==> src/rtl/id_hazard_stall_unit.sv <==
// ID-stage hazard/stall unit: detects load-use and branch-operand hazards that
// forwarding cannot cover, drives PC/IF-ID hold, ID/EX bubble and IF/ID flush.
//
//   state     | meaning
//   ----------+-----------------------------------------------------------
//   ST_RUN    | normal issue; need is evaluated, 1-cycle stalls stay here
//   ST_STALL2 | second cycle of a branch-after-load stall; need is ignored
module id_hazard_stall_unit #(
  parameter int CNT_W = 16
) (
  input  logic             clk,
  input  logic             rst_n,
  input  logic             ID_valid,
  input  logic [6:0]       ID_opcode,
  input  logic [4:0]       ID_ReadRegNum1,
  input  logic [4:0]       ID_ReadRegNum2,
  input  logic             ID_branch_taken,
  input  logic             EX_cntl_RegWrite,
  input  logic             EX_cntl_MemRead,
  input  logic [4:0]       EX_WriteRegNum,
  input  logic             MEM_cntl_MemRead,
  input  logic [4:0]       MEM_WriteRegNum,
  output logic             PC_Write,
  output logic             IFID_Write,
  output logic             IDEX_Bubble,
  output logic             IFID_Flush,
  output logic [CNT_W-1:0] stall_cycles,
  output logic [CNT_W-1:0] flush_cycles
);

  typedef enum logic {
    ST_RUN    = 1'b0,
    ST_STALL2 = 1'b1
  } state_t;

  state_t           r_state;
  state_t           w_state_nxt;
  logic [CNT_W-1:0] r_stall_cnt;
  logic [CNT_W-1:0] r_flush_cnt;

  logic       w_uses_rs1;
  logic       w_uses_rs2;
  logic       w_is_br;
  logic       w_rs1_ex;
  logic       w_rs2_ex;
  logic       w_rs1_mem;
  logic       w_rs2_mem;
  logic       w_hit_ex;
  logic       w_hit_mem;
  logic [1:0] w_need;
  logic       w_stall_fsm;
  logic       w_stall;
  logic       w_flush;

  always_comb begin
    w_uses_rs1 = !(ID_opcode inside {7'b0110111, 7'b0010111, 7'b1101111});
    w_uses_rs2 = ID_opcode inside {7'b0110011, 7'b0100011, 7'b1100011};
    w_is_br    = ID_opcode inside {7'b1100011, 7'b1100111};
  end

  // x0 is never a real dependency, so a zero register number never matches
  assign w_rs1_ex  = w_uses_rs1 && (ID_ReadRegNum1 != 5'd0) && (ID_ReadRegNum1 == EX_WriteRegNum);
  assign w_rs2_ex  = w_uses_rs2 && (ID_ReadRegNum2 != 5'd0) && (ID_ReadRegNum2 == EX_WriteRegNum);
  assign w_rs1_mem = w_uses_rs1 && (ID_ReadRegNum1 != 5'd0) && (ID_ReadRegNum1 == MEM_WriteRegNum);
  assign w_rs2_mem = w_uses_rs2 && (ID_ReadRegNum2 != 5'd0) && (ID_ReadRegNum2 == MEM_WriteRegNum);
  assign w_hit_ex  = ID_valid && (w_rs1_ex || w_rs2_ex);
  assign w_hit_mem = ID_valid && (w_rs1_mem || w_rs2_mem);

  always_comb begin
    w_need = 2'd0;
    if (w_is_br && EX_cntl_MemRead && w_hit_ex)
      w_need = 2'd2;
    else if (EX_cntl_MemRead && w_hit_ex)
      w_need = 2'd1;
    else if (w_is_br && EX_cntl_RegWrite && w_hit_ex)
      w_need = 2'd1;
    else if (w_is_br && MEM_cntl_MemRead && w_hit_mem)
      w_need = 2'd1;
  end

  always_ff @(posedge clk or negedge rst_n) begin
    if (!rst_n) r_state <= ST_RUN;
    else        r_state <= w_state_nxt;
  end

  always_comb begin
    w_state_nxt = r_state;
    w_stall_fsm = 1'b0;
    case (r_state)
      ST_RUN: begin
        w_stall_fsm = (w_need != 2'd0);
        if (w_need == 2'd2) w_state_nxt = ST_STALL2;
      end
      ST_STALL2: begin
        w_stall_fsm = 1'b1;
        w_state_nxt = ST_RUN;
      end
      default: w_state_nxt = ST_RUN;
    endcase
  end

  // Reset forces the pipeline-enable view regardless of the inputs
  assign w_stall = w_stall_fsm && rst_n;
  assign w_flush = ID_branch_taken && ID_valid && !w_stall_fsm && rst_n;

  assign PC_Write    = !w_stall;
  assign IFID_Write  = !w_stall;
  assign IDEX_Bubble = w_stall;
  assign IFID_Flush  = w_flush;

  always_ff @(posedge clk or negedge rst_n) begin
    if (!rst_n) begin
      r_stall_cnt <= '0;
      r_flush_cnt <= '0;
    end else begin
      if (w_stall && (r_stall_cnt != {CNT_W{1'b1}}))
        r_stall_cnt <= r_stall_cnt + {{(CNT_W-1){1'b0}}, 1'b1};
      if (w_flush && (r_flush_cnt != {CNT_W{1'b1}}))
        r_flush_cnt <= r_flush_cnt + {{(CNT_W-1){1'b0}}, 1'b1};
    end
  end

  assign stall_cycles = r_stall_cnt;
  assign flush_cycles = r_flush_cnt;

endmodule

==> config.mk <==
export PLATFORM = ihp-sg13g2
export DESIGN_NAME = id_hazard_stall_unit
export DESIGN_NICKNAME = d
export VERILOG_FILES = /design/src/rtl/id_hazard_stall_unit.sv
export SDC_FILE = /design/constraint.sdc
export NUM_CORES = 1
export LEC_CHECK = 0
export CAP_MARGIN = 0
export CORE_MARGIN = 18
export CORE_UTILIZATION = 60
export DETAILED_ROUTE_END_ITERATION = 16
export DONT_BUFFER_PORTS = 1
export GPL_TIMING_DRIVEN = 0
export PLACE_DENSITY = 0.79
export SETUP_SLACK_MARGIN = 0.3
export SYNTH_ARGS = -nofsm -noshare
export SYNTH_HDL_FRONTEND = slang
export SYNTH_SLANG_ARGS = --single-unit
==> constraint.sdc <==
create_clock -name clk -period 2.1 [get_ports clk]
set_input_delay 0.105 -clock clk [delete_from_list [all_inputs] [get_ports clk]]
set_output_delay 0.105 -clock clk [all_outputs]
set_load 0.05 [all_outputs]
Yosys cells after proc, flatten, opt, wreduce, memory -nomap -nowiden --
Index checks and enable logic that the tools add are counted.
Cells by class: add/sub/neg operators 2, equality and inequality tests 14, multiplexer cells 7, bitwise logic cells 1, reduce and logical (&&, ||, !) cells 32
Operators by type and width (number):
- adder 16 x 1 -> 16 bit, second input constant | 2
- inequality test 16 bit, second input constant | 2
- equality test 7 x 6 -> 1 bit, second input constant | 3
- equality test 7 bit, second input constant | 3
- logical AND 1 bit | 21
- equality test 5 bit | 4
- nonzero test 5 bit | 2
- equality test 7 x 5 -> 1 bit, second input constant | 1
- nonzero test 3 bit | 2
- 2-to-1 mux 1 bit | 4
- one-hot mux 1 bit (2 select lines) | 2
- nonzero test 2 bit | 2
- zero test 1 bit | 3
- equality test 2 bit, second input constant | 1
- logical OR 1 bit | 2
- 2-to-1 mux 2 bit | 1
- NOT 1 bit | 1
Word-level totals: bits in registers 33, bits of input ports 34, output and inout port bits 36, logic and storage cells 59

Logic depth before layout (Yosys ltp) --
Gate-level depths: netlist of the first run.
depth after elaboration 18, mapped depth 9, gate-level depth less buffers 7

Worst setup path before layout of the first run --
Ideal clock, no wire load.
path kind register to register, start register r_stall_cnt[1], in the netlist stall_cycles[1], end register r_stall_cnt[3], in the netlist stall_cycles[3], library setup time 131 ps, arrival 1501 ps, required time 1969 ps, path slack 468 ps, cell stages (with the launch flop) 8, buffers on the path 0, clock period less this slack 1632 ps, cells stage by stage dfrbpq_1 and4_2 nand4_1 nor4_2 nand4_1 inv_2 nor4_1 xor2_1
Between the ends: longest elaborated chain between the ends 2, elaborated cells between the ends (all ways) 3, those cells by class add/sub: 1; eq/ne: 1; reduce/logical: 1
Ends and longest elaborated chain:
- start: declaration | line 38 | logic [CNT_W-1:0] r_stall_cnt;
- start signal: assignment | line 117 | r_stall_cnt <= r_stall_cnt + {{(CNT_W-1){1'b0}}, 1'b1};
- parallel branches: the longest is 2 deep, another holds adder 16 x 1 -> 16 bit
Several ways; the timed one is not identified. A chain may end at the register's enable or synchronous reset.

Final worst setup path of the first run --
start register r_flush_cnt[6], in the netlist flush_cycles[6], end register r_flush_cnt[7], in the netlist flush_cycles[7]
Between the ends: longest elaborated chain between the ends 2, elaborated cells between the ends (all ways) 3, those cells by class add/sub: 1; eq/ne: 1; reduce/logical: 1
Ends and longest elaborated chain:
- start: declaration | line 39 | logic [CNT_W-1:0] r_flush_cnt;
- start signal: assignment | line 119 | r_flush_cnt <= r_flush_cnt + {{(CNT_W-1){1'b0}}, 1'b1};
- parallel branches: the longest is 2 deep, another holds adder 16 x 1 -> 16 bit
Several ways; the timed one is not identified.

==> results of run 1 <==
[through the flow]
stage / hold WS [ps] / setup WS (ps) / total power, µW / std cells
2_1_floorplan: 199 / 468 / 1090 / 212
3_3_place_gp: 200 / 231 / 1110 / 212
3_5_place_dp: 201 / 176 / 1120 / 215
4_1_cts: 64.6 / 308 / 1450 / 239
5_1_grt: 61.1 / 303 / 1500 / 245
6_report: 70.8 / 410 / 1450 / 245
[cells by family after synthesis]
kind of cell / synth area share
simple gates: 0.259
buf+inv: 0.0382
flops: 0.460
compound gates: 0.0465
xor+xnor: 0.170
mux: 0.0258
[layout by cell type, fill, tap and decap left out, types with 3 or more instances in the layout]
cell type	netlist	final
sg13g2_dfrbpq_1	33	29
sg13g2_inv_1	15	21
sg13g2_buf_1	3	11
sg13g2_nor3_1	13	13
sg13g2_mux2_1	5	5
sg13g2_a22oi_1	5	5
sg13g2_buf_4	1	12
sg13g2_and4_1	3	3
sg13g2_nand3_1	15	15
sg13g2_buf_2	1	3
sg13g2_nand2b_1	8	8
sg13g2_xnor2_1	20	20
sg13g2_nor2_1	10	10
sg13g2_nand4_1	10	10
sg13g2_nand2_1	16	16
sg13g2_dlygate4sd3_1	0	5
sg13g2_dfrbpq_2	0	4
sg13g2_and2_1	8	8
sg13g2_o21ai_1	6	6
sg13g2_xor2_1	21	21
sg13g2_nor4_1	6	6
[layer usage]
layer / part of all wire / wire length, µm / vias up
Metal5: 0 / 0 / -
Metal1: - / - / 818
Metal3: 0.43 / 3050 / 60
Metal4: 0.035 / 248 / 0
Metal2: 0.54 / 3840 / 758
[worst register-to-register path, stage by stage (launching register included)]
cell	delay, ps
sg13g2_dfrbpq_1	360
sg13g2_nand4_1	260
sg13g2_nor4_1	190
sg13g2_and3_1	190
sg13g2_and4_1	220
sg13g2_inv_1	130
sg13g2_nand4_1	100
sg13g2_xnor2_1	100
[registers in the layout, indices dropped and copies added (netlist names)]
| signal | flops |
|---|---|
| flush_cycles | 16 |
| stall_cycles | 16 |
| r_state | 1 |
[path summary, 6_finish.rpt]
| path | from | to | cells past startpoint |
|---|---|---|---|
| max in group asynchronous | rst_n | flush_cycles[3] | 2 |
| hold reg to reg | r_state | r_state | 2 |
| setup reg to reg | flush_cycles[6] | flush_cycles[7] | 7 |
| min in group asynchronous | rst_n | stall_cycles[15] | 1 |
| setup / recovery | flush_cycles[6] | flush_cycles[7] | 7 |
| hold / removal | ID_opcode[4] | r_state | 2 |
[cell type report]
| class | instances | area share |
|---|---|---|
| Buffer | 5 | 0.0117 |
| Clock buffer | 9 | 0.0337 |
| Clock inverter | 7 | 0.00983 |
| Inverter | 16 | 0.0234 |
| Multi-Input combinational cell | 158 | 0.454 |
| Sequential cell | 33 | 0.419 |
| Timing Repair Buffer | 17 | 0.0482 |
[what timing repair did]
item / CTS / global route
pin swaps: 1 / 0
setup buffers: 3 / 3
setup endpoints to repair: 14 / 18
endpoints found under the hold margin: 14 / 0
gates resized for setup: 1 / 6
hold buffers: 5 / 0
[power breakdown]
group	total, µW	switching (µW)	internal (µW)
sequential	1030	129	903
clock	321	154	167
combinational	97.1	46.0	51.1
total	1450	329	1120
==> results.rst, run 1 <==
.. list-table::
   :header-rows: 1

   * - Metric
     - Value
   * - Number of storage elements in the synthesis netlist
     - 33
   * - Port Buf Inserts
     - 0
   * - Number of warning messages in the yosys log
     - 1
   * - Number of antenna-violating nets in the routed design
     - 0
   * - Global-route wire length before repair
     - 11.1 mm
   * - Detailed-placement wirelength estimate
     - between 5 and 6 mm
   * - Crit start category
     - register
   * - Power density over the cells
     - 374 nW/µm²
   * - Arr. time, crit path
     - between 1500 and 2000 ps
   * - Cell taking the most area after synthesis
     - sg13g2_dfrbpq_1
   * - TritonCTS buffer count
     - 9
   * - Global-route Metal3 utilization
     - 0.118
   * - Max Freq
     - approximately 590 MHz
   * - Synthesized instance count
     - ~210
   * - Top Usage Layer GRT
     - Metal2
   * - Rows
     - 19
   * - Max-fanout violation count
     - 0
   * - Max stage delay cell, worst path
     - sg13g2_dfrbpq_1
   * - Fill cell total of the finished layout
     - 242
   * - Area occupied by multi-input gates
     - ~1800 µm²
   * - Least-Margin Pin Slew
     - 308 ps
   * - Maximum number of buffers from clock root to sink
     - 2
   * - Routability-driven placement congestion ratio
     - roughly 0.6
   * - Most instantiated flip-flop cell in the synthesis netlist
     - sg13g2_dfrbpq_1
   * - Final hold vios
     - 0
   * - Count of H-tree levels built during CTS
     - 3
   * - Worst path buffer plus inverter count
     - 1
   * - Global routing usage on Metal2
     - 0.213
   * - Slew Limit Fails
     - 0
   * - Finished layout cell area
     - 3880 µm²
   * - Final core occ
     - 0.712
   * - Cell family with most CP delay
     - simple AND/OR/NAND/NOR gates
   * - Number of top-level pins
     - 70
   * - Full die area
     - 12,700 µm²
   * - Final clock period utilization by the worst path
     - 0.805
   * - Classification of the worst setup path
     - reg -> reg
   * - Endpoints failing setup
     - 0
   * - Via density
     - 6.68
   * - Share of layout cells above drive strength 1
     - 0.0980
   * - Post-route minimum period
     - approximately 1700 ps
   * - Syn Std Cell Area
     - 3510 µm²
   * - Required time of the worst setup path
     - around 2200 ps
   * - Largest cells by area after synthesis
     - sg13g2_dfrbpq_1, sg13g2_xor2_1, sg13g2_xnor2_1, sg13g2_nand3_1, sg13g2_nor3_1
   * - Die H
     - 112 µm
   * - FF/Latch Area
     - about 1600 µm²
   * - Tap cells
     - 0
   * - Area Overhead vs Synth
     - 10.4%
   * - Die outline width
     - approximately 110 µm
   * - Leading cell type by number of instances after synthesis
     - sg13g2_dfrbpq_1
   * - Antenna violations before repair
     - 0
   * - Pin count of the biggest net entering global routing
     - 14
   * - Critical-path maximum fanout
     - 7
   * - Remaining design rule violation count
     - 0
   * - CTS tree
     - done
   * - Later-pin clock latency in the skew report
     - 220 ps
   * - Count of unique library cells instantiated by Yosys
     - 28
   * - Detailed-route via count
     - 1,636
   * - Clock-pin slew on the worst setup and hold paths
     - 40 ps
   * - Total negative setup slack
     - 0 ps
   * - GRT Residual Overflow
     - 0
   * - Hold Crit Class
     - in -> reg
   * - Area post-placement
     - 3530 µm²
   * - Worst slew margin relative to its limit
     - 0.877
   * - Clock Tree Root
     - sg13g2_buf_4
   * - Leading post-synthesis cells by instance count
     - sg13g2_dfrbpq_1, sg13g2_xor2_1, sg13g2_xnor2_1
   * - Chain of cells forming the critical path
     - nand4_1, nor4_1, and3_1, and4_1, inv_1, nand4_1, xnor2_1
   * - Largest stage delay on the critical path
     - about 360 ps
   * - Result of the run
     - finished, final reports clean
   * - Wire length per cell after detailed routing
     - 29.1 µm
   * - Sequential fraction of the synthesis area
     - 0.460
   * - Post-synthesis average cell area
     - 16.6 µm²
   * - Placeable core region
     - ~5400 µm²
   * - Inserted Diodes
     - 0
   * - Final layout net count
     - 274
   * - Vias in the first global route
     - 1,634
   * - Count of TritonRoute iterations in the first routing pass
     - 4
   * - Share of the synthesized area in the top cell type
     - 0.460
   * - Grt Metal4 use
     - 0.00229
   * - Unrepaired setup endpoints after global routing
     - false
   * - Wirelength, routed
     - 7.14 mm
   * - Worst IR drop on VDD
     - slightly below 0.002 V
   * - Worst clock skew
     - 6.69 ps
   * - Leakage power total
     - 0.120 µW
   * - Initial drt markers
     - ~150
   * - Setup slack on the worst flop-to-flop path
     - 410 ps
   * - Max-Cap Viols
     - 0
   * - Crit-path most repeated cell
     - sg13g2_nand4_1
   * - TritonCTS sink count
     - 33
   * - Global router's overall resource usage
     - 0.0804
   * - Critical Path Sink Type
     - register
   * - Synth Net Count
     - 246
   * - Starting utilization of the core area
     - 0.645
Note: power is estimated with default switching activity, not from simulation.
==> inputs of run 2 (changes only) <==
==> constraint.sdc (replaced) <==
create_clock -name clk -period 1.66 [get_ports clk]
set_input_delay 0.083 -clock clk [delete_from_list [all_inputs] [get_ports clk]]
set_output_delay 0.083 -clock clk [all_outputs]
set_load 0.05 [all_outputs]
==> results.rst, run 2 (synthesis gave the netlist of run 1 again) <==
.. list-table::
   :header-rows: 1

   * - Metric
     - Value
   * - Routability-driven placement congestion ratio
     - 0.605 (was 0.607)
   * - Full die area
     - 12,700 µm² (unchanged)
   * - Area Overhead vs Synth
     - 18.1% (was 10.4%)
   * - TritonCTS buffer count
     - 9 (unchanged)
   * - Cell Count Post-Placement
     - 215 (unchanged)
   * - Worst slew margin relative to its limit
     - 0.876 (was 0.877)
   * - Crit-path most repeated cell
     - sg13g2_buf_1 (was sg13g2_nand4_1)
   * - Starting utilization of the core area
     - 0.645 (unchanged)
   * - Worst IR drop on VDD
     - 0.00520 V (was 0.00194 V)
   * - Antenna violations before repair
     - 0 (unchanged)
   * - Number of top-level pins
     - 70 (unchanged)
   * - Final layout net count
     - 293 (was 274)
   * - Largest stage delay on the critical path
     - 280 ps (was 360 ps)
   * - Detailed-route via count
     - 1,697 (was 1,636)
   * - CTS tree
     - done (unchanged)
   * - Wirelength, routed
     - 7.32 mm (was 7.14 mm)
   * - Endpoints failing setup
     - 0 (unchanged)
   * - FF/Latch Area
     - 1640 µm² (was 1620 µm²)
   * - Port Buf Inserts
     - 0 (unchanged)
   * - Required time of the worst setup path
     - 1760 ps (was 2180 ps)
   * - Leakage power total
     - 0.108 µW (was 0.120 µW)
   * - Final hold vios
     - 0 (unchanged)
   * - Unrepaired setup endpoints after global routing
     - true (was false)
   * - Power density over the cells
     - 447 nW/µm² (was 374 nW/µm²)
   * - Critical-path maximum fanout
     - 4 (was 7)
   * - Initial drt markers
     - 105 (was 154)
   * - Post-route minimum period
     - 1580 ps (was 1690 ps)
   * - Count of TritonRoute iterations in the first routing pass
     - 4 (unchanged)
   * - GRT Residual Overflow
     - 0 (unchanged)
   * - Die H
     - 112 µm (unchanged)
   * - Max-Cap Viols
     - 0 (unchanged)
   * - Rows
     - 19 (unchanged)
   * - Clock-pin slew on the worst setup and hold paths
     - 40 ps (about the same)
   * - Most common library cell in the layout ignoring fill and taps
     - sg13g2_buf_1 (was sg13g2_dfrbpq_1)
   * - Tap cells
     - 0 (unchanged)
   * - Share of layout cells above drive strength 1
     - 0.212 (was 0.0980)
   * - Beginning of the worst hold path
     - ID_opcode[4] (unchanged)
   * - Die outline width
     - 112 µm (unchanged)
   * - Max Freq
     - 634 MHz (was 592 MHz)
   * - Vias in the first global route
     - 1,614 (was 1,634)
   * - Startpoint of the worst setup timing path
     - stall_cycles[1] (was flush_cycles[6])
   * - Total negative setup slack
     - 0 ps (unchanged)
   * - Wire length per cell after detailed routing
     - 27.7 µm (was 29.1 µm)
   * - Result of the run
     - finished, final reports clean (unchanged)
   * - Power share of the sequential group
     - 0.714 (was 0.712)
   * - Maximum number of buffers from clock root to sink
     - 2 (unchanged)
   * - Least-Margin Pin Slew
     - 310 ps (was 308 ps)
   * - Slew Limit Fails
     - 0 (unchanged)
   * - Arr. time, crit path
     - 1670 ps (was 1770 ps)
   * - Classification of the worst setup path
     - reg -> reg (unchanged)
   * - Worst clock skew
     - 5.77 ps (was 6.69 ps)
   * - TritonCTS sink count
     - 33 (unchanged)
   * - Final clock period utilization by the worst path
     - 0.951 (was 0.805)
   * - Combinational Power Share
     - 0.067 (about the same)
   * - Via density
     - 6.43 (was 6.68)
   * - Worst hold slack
     - 15.4 ps (was 70.8 ps)
   * - Global router's overall resource usage
     - 0.0783 (was 0.0804)
   * - Pin count of the biggest net entering global routing
     - 34 (was 14)
   * - Inserted Diodes
     - 0 (unchanged)
   * - Area occupied by multi-input gates
     - 1850 µm² (was 1760 µm²)
   * - Post-route insts no fill
     - 264 (was 245)
   * - Detailed-placement wirelength estimate
     - 5.21 mm (was 5.33 mm)
   * - Int Pwr
     - 1430 µW (was 1120 µW)
   * - Overall Power
     - 1850 µW (was 1450 µW)
   * - Max stage delay cell, worst path
     - sg13g2_dfrbpq_2 (was sg13g2_dfrbpq_1)
   * - Fill cell total of the finished layout
     - 219 (was 242)
   * - Net load switching power
     - 423 µW (was 329 µW)
   * - Worst Reg2Reg Path Length in Cells
     - 12 (was 7)
   * - Worst hold stages
     - 2 (unchanged)
   * - Placeable core region
     - 5450 µm² (unchanged)
   * - Number of antenna-violating nets in the routed design
     - 0 (unchanged)
   * - Clock Tree Root
     - sg13g2_buf_4 (unchanged)
   * - Count of H-tree levels built during CTS
     - 3 (unchanged)
   * - Crit start category
     - register (unchanged)
   * - Fraction of power consumed by the clock network
     - 0.219 (was 0.221)
   * - Most frequent cells in the layout
     - sg13g2_buf_1, sg13g2_xor2_1, sg13g2_xnor2_1, sg13g2_inv_1, sg13g2_dfrbpq_1 (was sg13g2_dfrbpq_1, sg13g2_xor2_1, sg13g2_inv_1)
   * - Final core occ
     - 0.761 (was 0.712)
   * - Hold Crit Class
     - in -> reg (unchanged)
   * - Max-fanout violation count
     - 0 (unchanged)
   * - Critical Path Sink Type
     - register (unchanged)
   * - Global-route wire length before repair
     - 10.8 mm (was 11.1 mm)
   * - Startpoint of the worst register-to-register path
     - stall_cycles[1] (was flush_cycles[6])
   * - Later-pin clock latency in the skew report
     - 220 ps (about the same)
   * - Chain of cells forming the critical path
     - and4_2, buf_1, buf_1, buf_1, buf_1, buf_1, buf_1, buf_1, buf_1, nand3_1, nor3_1, xor2_1 (was nand4_1, nor4_1, and3_1, and4_1, inv_1, nand4_1, xnor2_1)
   * - Proportion of total power due to net switching
     - 0.228 (was 0.227)
   * - Remaining design rule violation count
     - 0 (unchanged)
[run 2: layer usage]
metal   global-route usage  wire [µm]  vias up  part of all wire
Metal4                   0        267        0             0.036
Metal1                   -          -      854                 -
Metal3               0.122       3210       59              0.44
Metal5                   0          0        -                 0
Metal2               0.201       3840      784              0.52
[run 2: power by group through the flow]
stage                     registers, µW  clock network, µW  logic [µW]
final                              1320                406         124
after global routing               1330                451         136
after CTS                          1330                412         115
after detailed placement           1340                  0        96.5
after global placement             1330                  0        92.1
after floorplan                    1310                  0        84.7
[run 2: final cells by class]
class,count,area share
timing repair buffer,36,0.0752
buffer,5,0.0162
sequential,33,0.396
multi-input combinational,158,0.446
clock buffer,9,0.0315
inverter,16,0.0258
clock inverter,7,0.00919
[run 2: final timing paths]
path | slack, ps | end
max | 80 | stall_cycles[6]
min | 20 | r_state
max reg2reg | 80 | stall_cycles[6]
min reg2reg | 350 | r_state
max in group asynchronous | 700 | flush_cycles[11]
min in group asynchronous | 490 | stall_cycles[0]
[run 2: worst max-delay path: cells and delay by family (launching register included)]
family | cells | cell delay, ps
xor gates and xnor gates | 1 | 130
buffers and inverters | 8 | 540
and+or+nand+nor | 3 | 500
DFF | 1 | 280
[run 2: through the flow]
step / worst slack (ps) / instance area [µm²]
floorplan: 179 / 3540
global placement: -90.3 / 3540
detailed placement: -203 / 3560
CTS: 177 / 3930
global route: -30.8 / 4150
finish: 81.7 / 4150
[run 2: timing repair]
item | in CTS | in global routing
setup buffers | 10 | 15
hold buffers | 2 | 0
cloned | 0 | 0
endpoints found under the setup margin | 33 | 31
endpoints found under the hold margin | 34 | 0
pin swaps | 9 | 16
resized for setup | 19 | 13
==> inputs of run 3 (changes only) <==
--- a/config.mk
+++ b/config.mk
@@ -6,12 +6,15 @@
 export NUM_CORES = 1
 export LEC_CHECK = 0
 export CAP_MARGIN = 0
+export CELL_PAD_IN_SITES_DETAIL_PLACEMENT = 0
+export CELL_PAD_IN_SITES_GLOBAL_PLACEMENT = 1
 export CORE_MARGIN = 18
-export CORE_UTILIZATION = 60
+export CORE_UTILIZATION = 48
 export DETAILED_ROUTE_END_ITERATION = 16
 export DONT_BUFFER_PORTS = 1
 export GPL_TIMING_DRIVEN = 0
-export PLACE_DENSITY = 0.79
+export MAX_ROUTING_LAYER = Metal4
+export PLACE_DENSITY_LB_ADDON = 0.1
 export SETUP_SLACK_MARGIN = 0.3
 export SYNTH_ARGS = -nofsm -noshare
 export SYNTH_HDL_FRONTEND = slang
==> results.rst, run 3 (synthesis gave the netlist of run 1 again) <==
.. list-table::
   :header-rows: 1

   * - Metric
     - Value
   * - Least-Margin Pin Slew
     - 308 ps (was 310 ps)
   * - Via density
     - 6.41 (was 6.43)
   * - Global router's overall resource usage
     - 0.0943 (was 0.0783)
   * - TritonCTS sink count
     - 33 (unchanged)
   * - Antenna violations before repair
     - 0 (unchanged)
   * - TritonCTS buffer count
     - 9 (unchanged)
   * - Power share of the sequential group
     - 0.715 (was 0.714)
   * - Area Overhead vs Synth
     - 16.1% (was 18.1%)
   * - Classification of the worst setup path
     - reg -> reg (unchanged)
   * - Number of top-level pins
     - 70 (unchanged)
   * - Tap cells
     - 0 (unchanged)
   * - Count of H-tree levels built during CTS
     - 3 (unchanged)
   * - Wire length per cell after detailed routing
     - 28.7 µm (was 27.7 µm)
   * - Inserted Diodes
     - 0 (unchanged)
   * - Number of antenna-violating nets in the routed design
     - 0 (unchanged)
   * - Largest stage delay on the critical path
     - 290 ps (was 280 ps)
   * - CTS tree
     - done (unchanged)
   * - Routability-driven placement congestion ratio
     - 0.728 (was 0.605)
   * - FF/Latch Area
     - 1640 µm² (about the same)
   * - Leakage power total
     - 0.206 µW (was 0.108 µW)
   * - Area occupied by multi-input gates
     - 1830 µm² (was 1850 µm²)
   * - Area post-placement
     - 3560 µm² (unchanged)
   * - Global-route wire length before repair
     - 10.9 mm (was 10.8 mm)
   * - Crit start category
     - register (unchanged)
   * - Unrepaired setup endpoints after global routing
     - true (unchanged)
   * - Routed wire length on Metal3
     - 3.22 mm (was 3.21 mm)
   * - Placeable core region
     - 7070 µm² (was 5450 µm²)
   * - Length of routed wiring on Metal2
     - 3.97 mm (was 3.84 mm)
   * - Required time of the worst setup path
     - 1760 ps (about the same)
   * - Die outline width
     - 122 µm (was 112 µm)
   * - Critical-path maximum fanout
     - 4 (unchanged)
   * - Worst IR drop on VDD
     - 0.00539 V (was 0.00520 V)
   * - Count of TritonRoute iterations in the first routing pass
     - 4 (unchanged)
   * - Power density over the cells
     - 454 nW/µm² (was 447 nW/µm²)
   * - Chain of cells forming the critical path
     - and4_2, nand4_1, buf_2, nor4_2, nand4_1, buf_4, buf_2, nand2_1, mux2_1 (was and4_2, buf_1, buf_1, buf_1, buf_1, buf_1, buf_1, buf_1, buf_1, nand3_1, nor3_1, xor2_1)
   * - Hold Crit Class
     - in -> reg (unchanged)
   * - Endpoints failing setup
     - 0 (unchanged)
   * - Vias in the first global route
     - 1,667 (was 1,614)
   * - Remaining design rule violation count
     - 0 (unchanged)
   * - Worst hold stages
     - 2 (unchanged)
   * - Port Buf Inserts
     - 0 (unchanged)
   * - Initial drt markers
     - 45 (was 105)
   * - Beginning of the worst hold path
     - ID_opcode[4] (unchanged)
   * - Proportion of total power due to net switching
     - 0.227 (was 0.228)
   * - Total negative setup slack
     - 0 ps (unchanged)
   * - Share of layout cells above drive strength 1
     - 0.211 (was 0.212)
   * - Worst Reg2Reg Path Length in Cells
     - 9 (was 12)
   * - Final hold vios
     - 0 (unchanged)
   * - Final layout net count
     - 285 (was 293)
   * - Max stage delay cell, worst path
     - sg13g2_dfrbpq_2 (unchanged)
   * - Wirelength, routed
     - 7.34 mm (was 7.32 mm)
   * - Fill cell total of the finished layout
     - 386 (was 219)
   * - Detailed-route via count
     - 1,641 (was 1,697)
   * - Wire length on Metal4
     - 161 µm (was 267 µm)
   * - Final clock period utilization by the worst path
     - 0.907 (was 0.951)
   * - Critical Path Sink Type
     - register (unchanged)
   * - Full die area
     - 14,800 µm² (was 12,700 µm²)
   * - Pin count of the biggest net entering global routing
     - 27 (was 34)
   * - Max-fanout violation count
     - 0 (unchanged)
   * - Post-route minimum period
     - 1500 ps (was 1580 ps)
   * - Max Freq
     - 664 MHz (was 634 MHz)
   * - Arr. time, crit path
     - 1600 ps (was 1670 ps)
   * - Int Pwr
     - 1430 µW (about the same)
   * - Detailed-placement wirelength estimate
     - 5.24 mm (was 5.21 mm)
   * - Hold Path End
     - r_state (unchanged)
   * - Max-Cap Viols
     - 0 (unchanged)
   * - Result of the run
     - finished, final reports clean (unchanged)
   * - Startpoint of the worst register-to-register path
     - stall_cycles[1] (unchanged)
   * - Clock Tree Root
     - sg13g2_buf_4 (unchanged)
   * - Later-pin clock latency in the skew report
     - 220 ps (about the same)
   * - End of the worst register-to-register path
     - stall_cycles[11] (was stall_cycles[6])
   * - Setup slack on the worst flop-to-flop path
     - 160 ps (was 80 ps)
   * - Most frequent cells in the layout
     - sg13g2_xor2_1, sg13g2_dfrbpq_1, sg13g2_xnor2_1, sg13g2_inv_1, sg13g2_buf_1 (was sg13g2_buf_1, sg13g2_xor2_1, sg13g2_xnor2_1, sg13g2_inv_1, sg13g2_dfrbpq_1)
   * - Fraction of power consumed by the clock network
     - 0.218 (was 0.219)
   * - Net load switching power
     - 420 µW (was 423 µW)
   * - Starting utilization of the core area
     - 0.497 (was 0.645)
   * - Slew Limit Fails
     - 0 (unchanged)
   * - Clock-pin slew on the worst setup and hold paths
     - 40 ps (about the same)
   * - Die H
     - 122 µm (was 112 µm)
   * - Combinational Power Share
     - 0.067 (about the same)
   * - Worst slew margin relative to its limit
     - 0.877 (was 0.876)
   * - GRT Residual Overflow
     - 0 (unchanged)
   * - Finished layout cell area
     - 4080 µm² (was 4150 µm²)
   * - Maximum number of buffers from clock root to sink
     - 2 (unchanged)
   * - Worst clock skew
     - 4.45 ps (was 5.77 ps)
   * - Rows
     - 22 (was 19)
==> run 3: cell count changes in the layout (fill, tap and decap cells not counted), sizes merged <==
cell         before  now
buf              48   39
dlygate4sd3       2    3
==> run 3: layout make-up <==
cell class,count,area share
Multi-Input combinational cell,158,0.450
Sequential cell,33,0.402
Timing Repair Buffer,28,0.0645
Clock buffer,9,0.0320
Inverter,16,0.0263
Buffer,5,0.0160
Clock inverter,7,0.00935
==> run 3: worst max-delay path, delay by kind of cell, from the launching register on <==
family                 cells  cell delay [ps]
buffers and inverters      3              340
multiplexers               1              100
AND/OR/NAND/NOR            5              640
flip-flops                 1              290
==> run 3: power groups by stage <==
stage	Clock, µW	Combinational (µW)	Sequential (µW)
after floorplan	0	84.7	1310
after global placement	0	92.7	1330
after detailed placement	0	95.5	1340
after CTS	413	116	1330
after global routing	450	135	1330
final	403	124	1320
==> run 3: what timing repair did <==
action,4_1_cts,5_1_grt
endpoints found under the setup margin,33,32
setup buffers,16,2
pin swaps,12,11
hold buffers,3,0
resized for setup,22,7
hold endpoints to repair,27,0
==> run 3: layer usage <==
metal	GRT usage	part of all wire	vias to the layer above
Metal1	-	-	844
Metal2	0.169	0.54	744
Metal3	0.107	0.44	53
Metal4	0.00358	0.022	0
Metal5	-	0	-
==> run 3: how the worst max path moves through the flow <==
stage	depth (start not counted)	end	startpoint
2_1_floorplan	7	stall_cycles[3]	stall_cycles[3]
3_3_place_gp	7	stall_cycles[0]	stall_cycles[1]
3_5_place_dp	11	stall_cycles[7]	ID_opcode[3]
4_1_cts	11	stall_cycles[13]	stall_cycles[3]
5_1_grt	11	stall_cycles[13]	stall_cycles[1]
6_report	9	stall_cycles[11]	stall_cycles[1]
==> run 3: through the flow <==
step	hold slack, ps	power, µW	instances	utilization	setup WS [ps]
4_1_cts	9.43	1850	250	0.566	183
2_1_floorplan	177	1400	212	-	179
3_3_place_gp	179	1420	212	0.501	-126
5_1_grt	1.57	1920	256	0.577	38.2
3_5_place_dp	188	1430	215	0.504	-241
6_report	18.6	1850	256	0.577	155
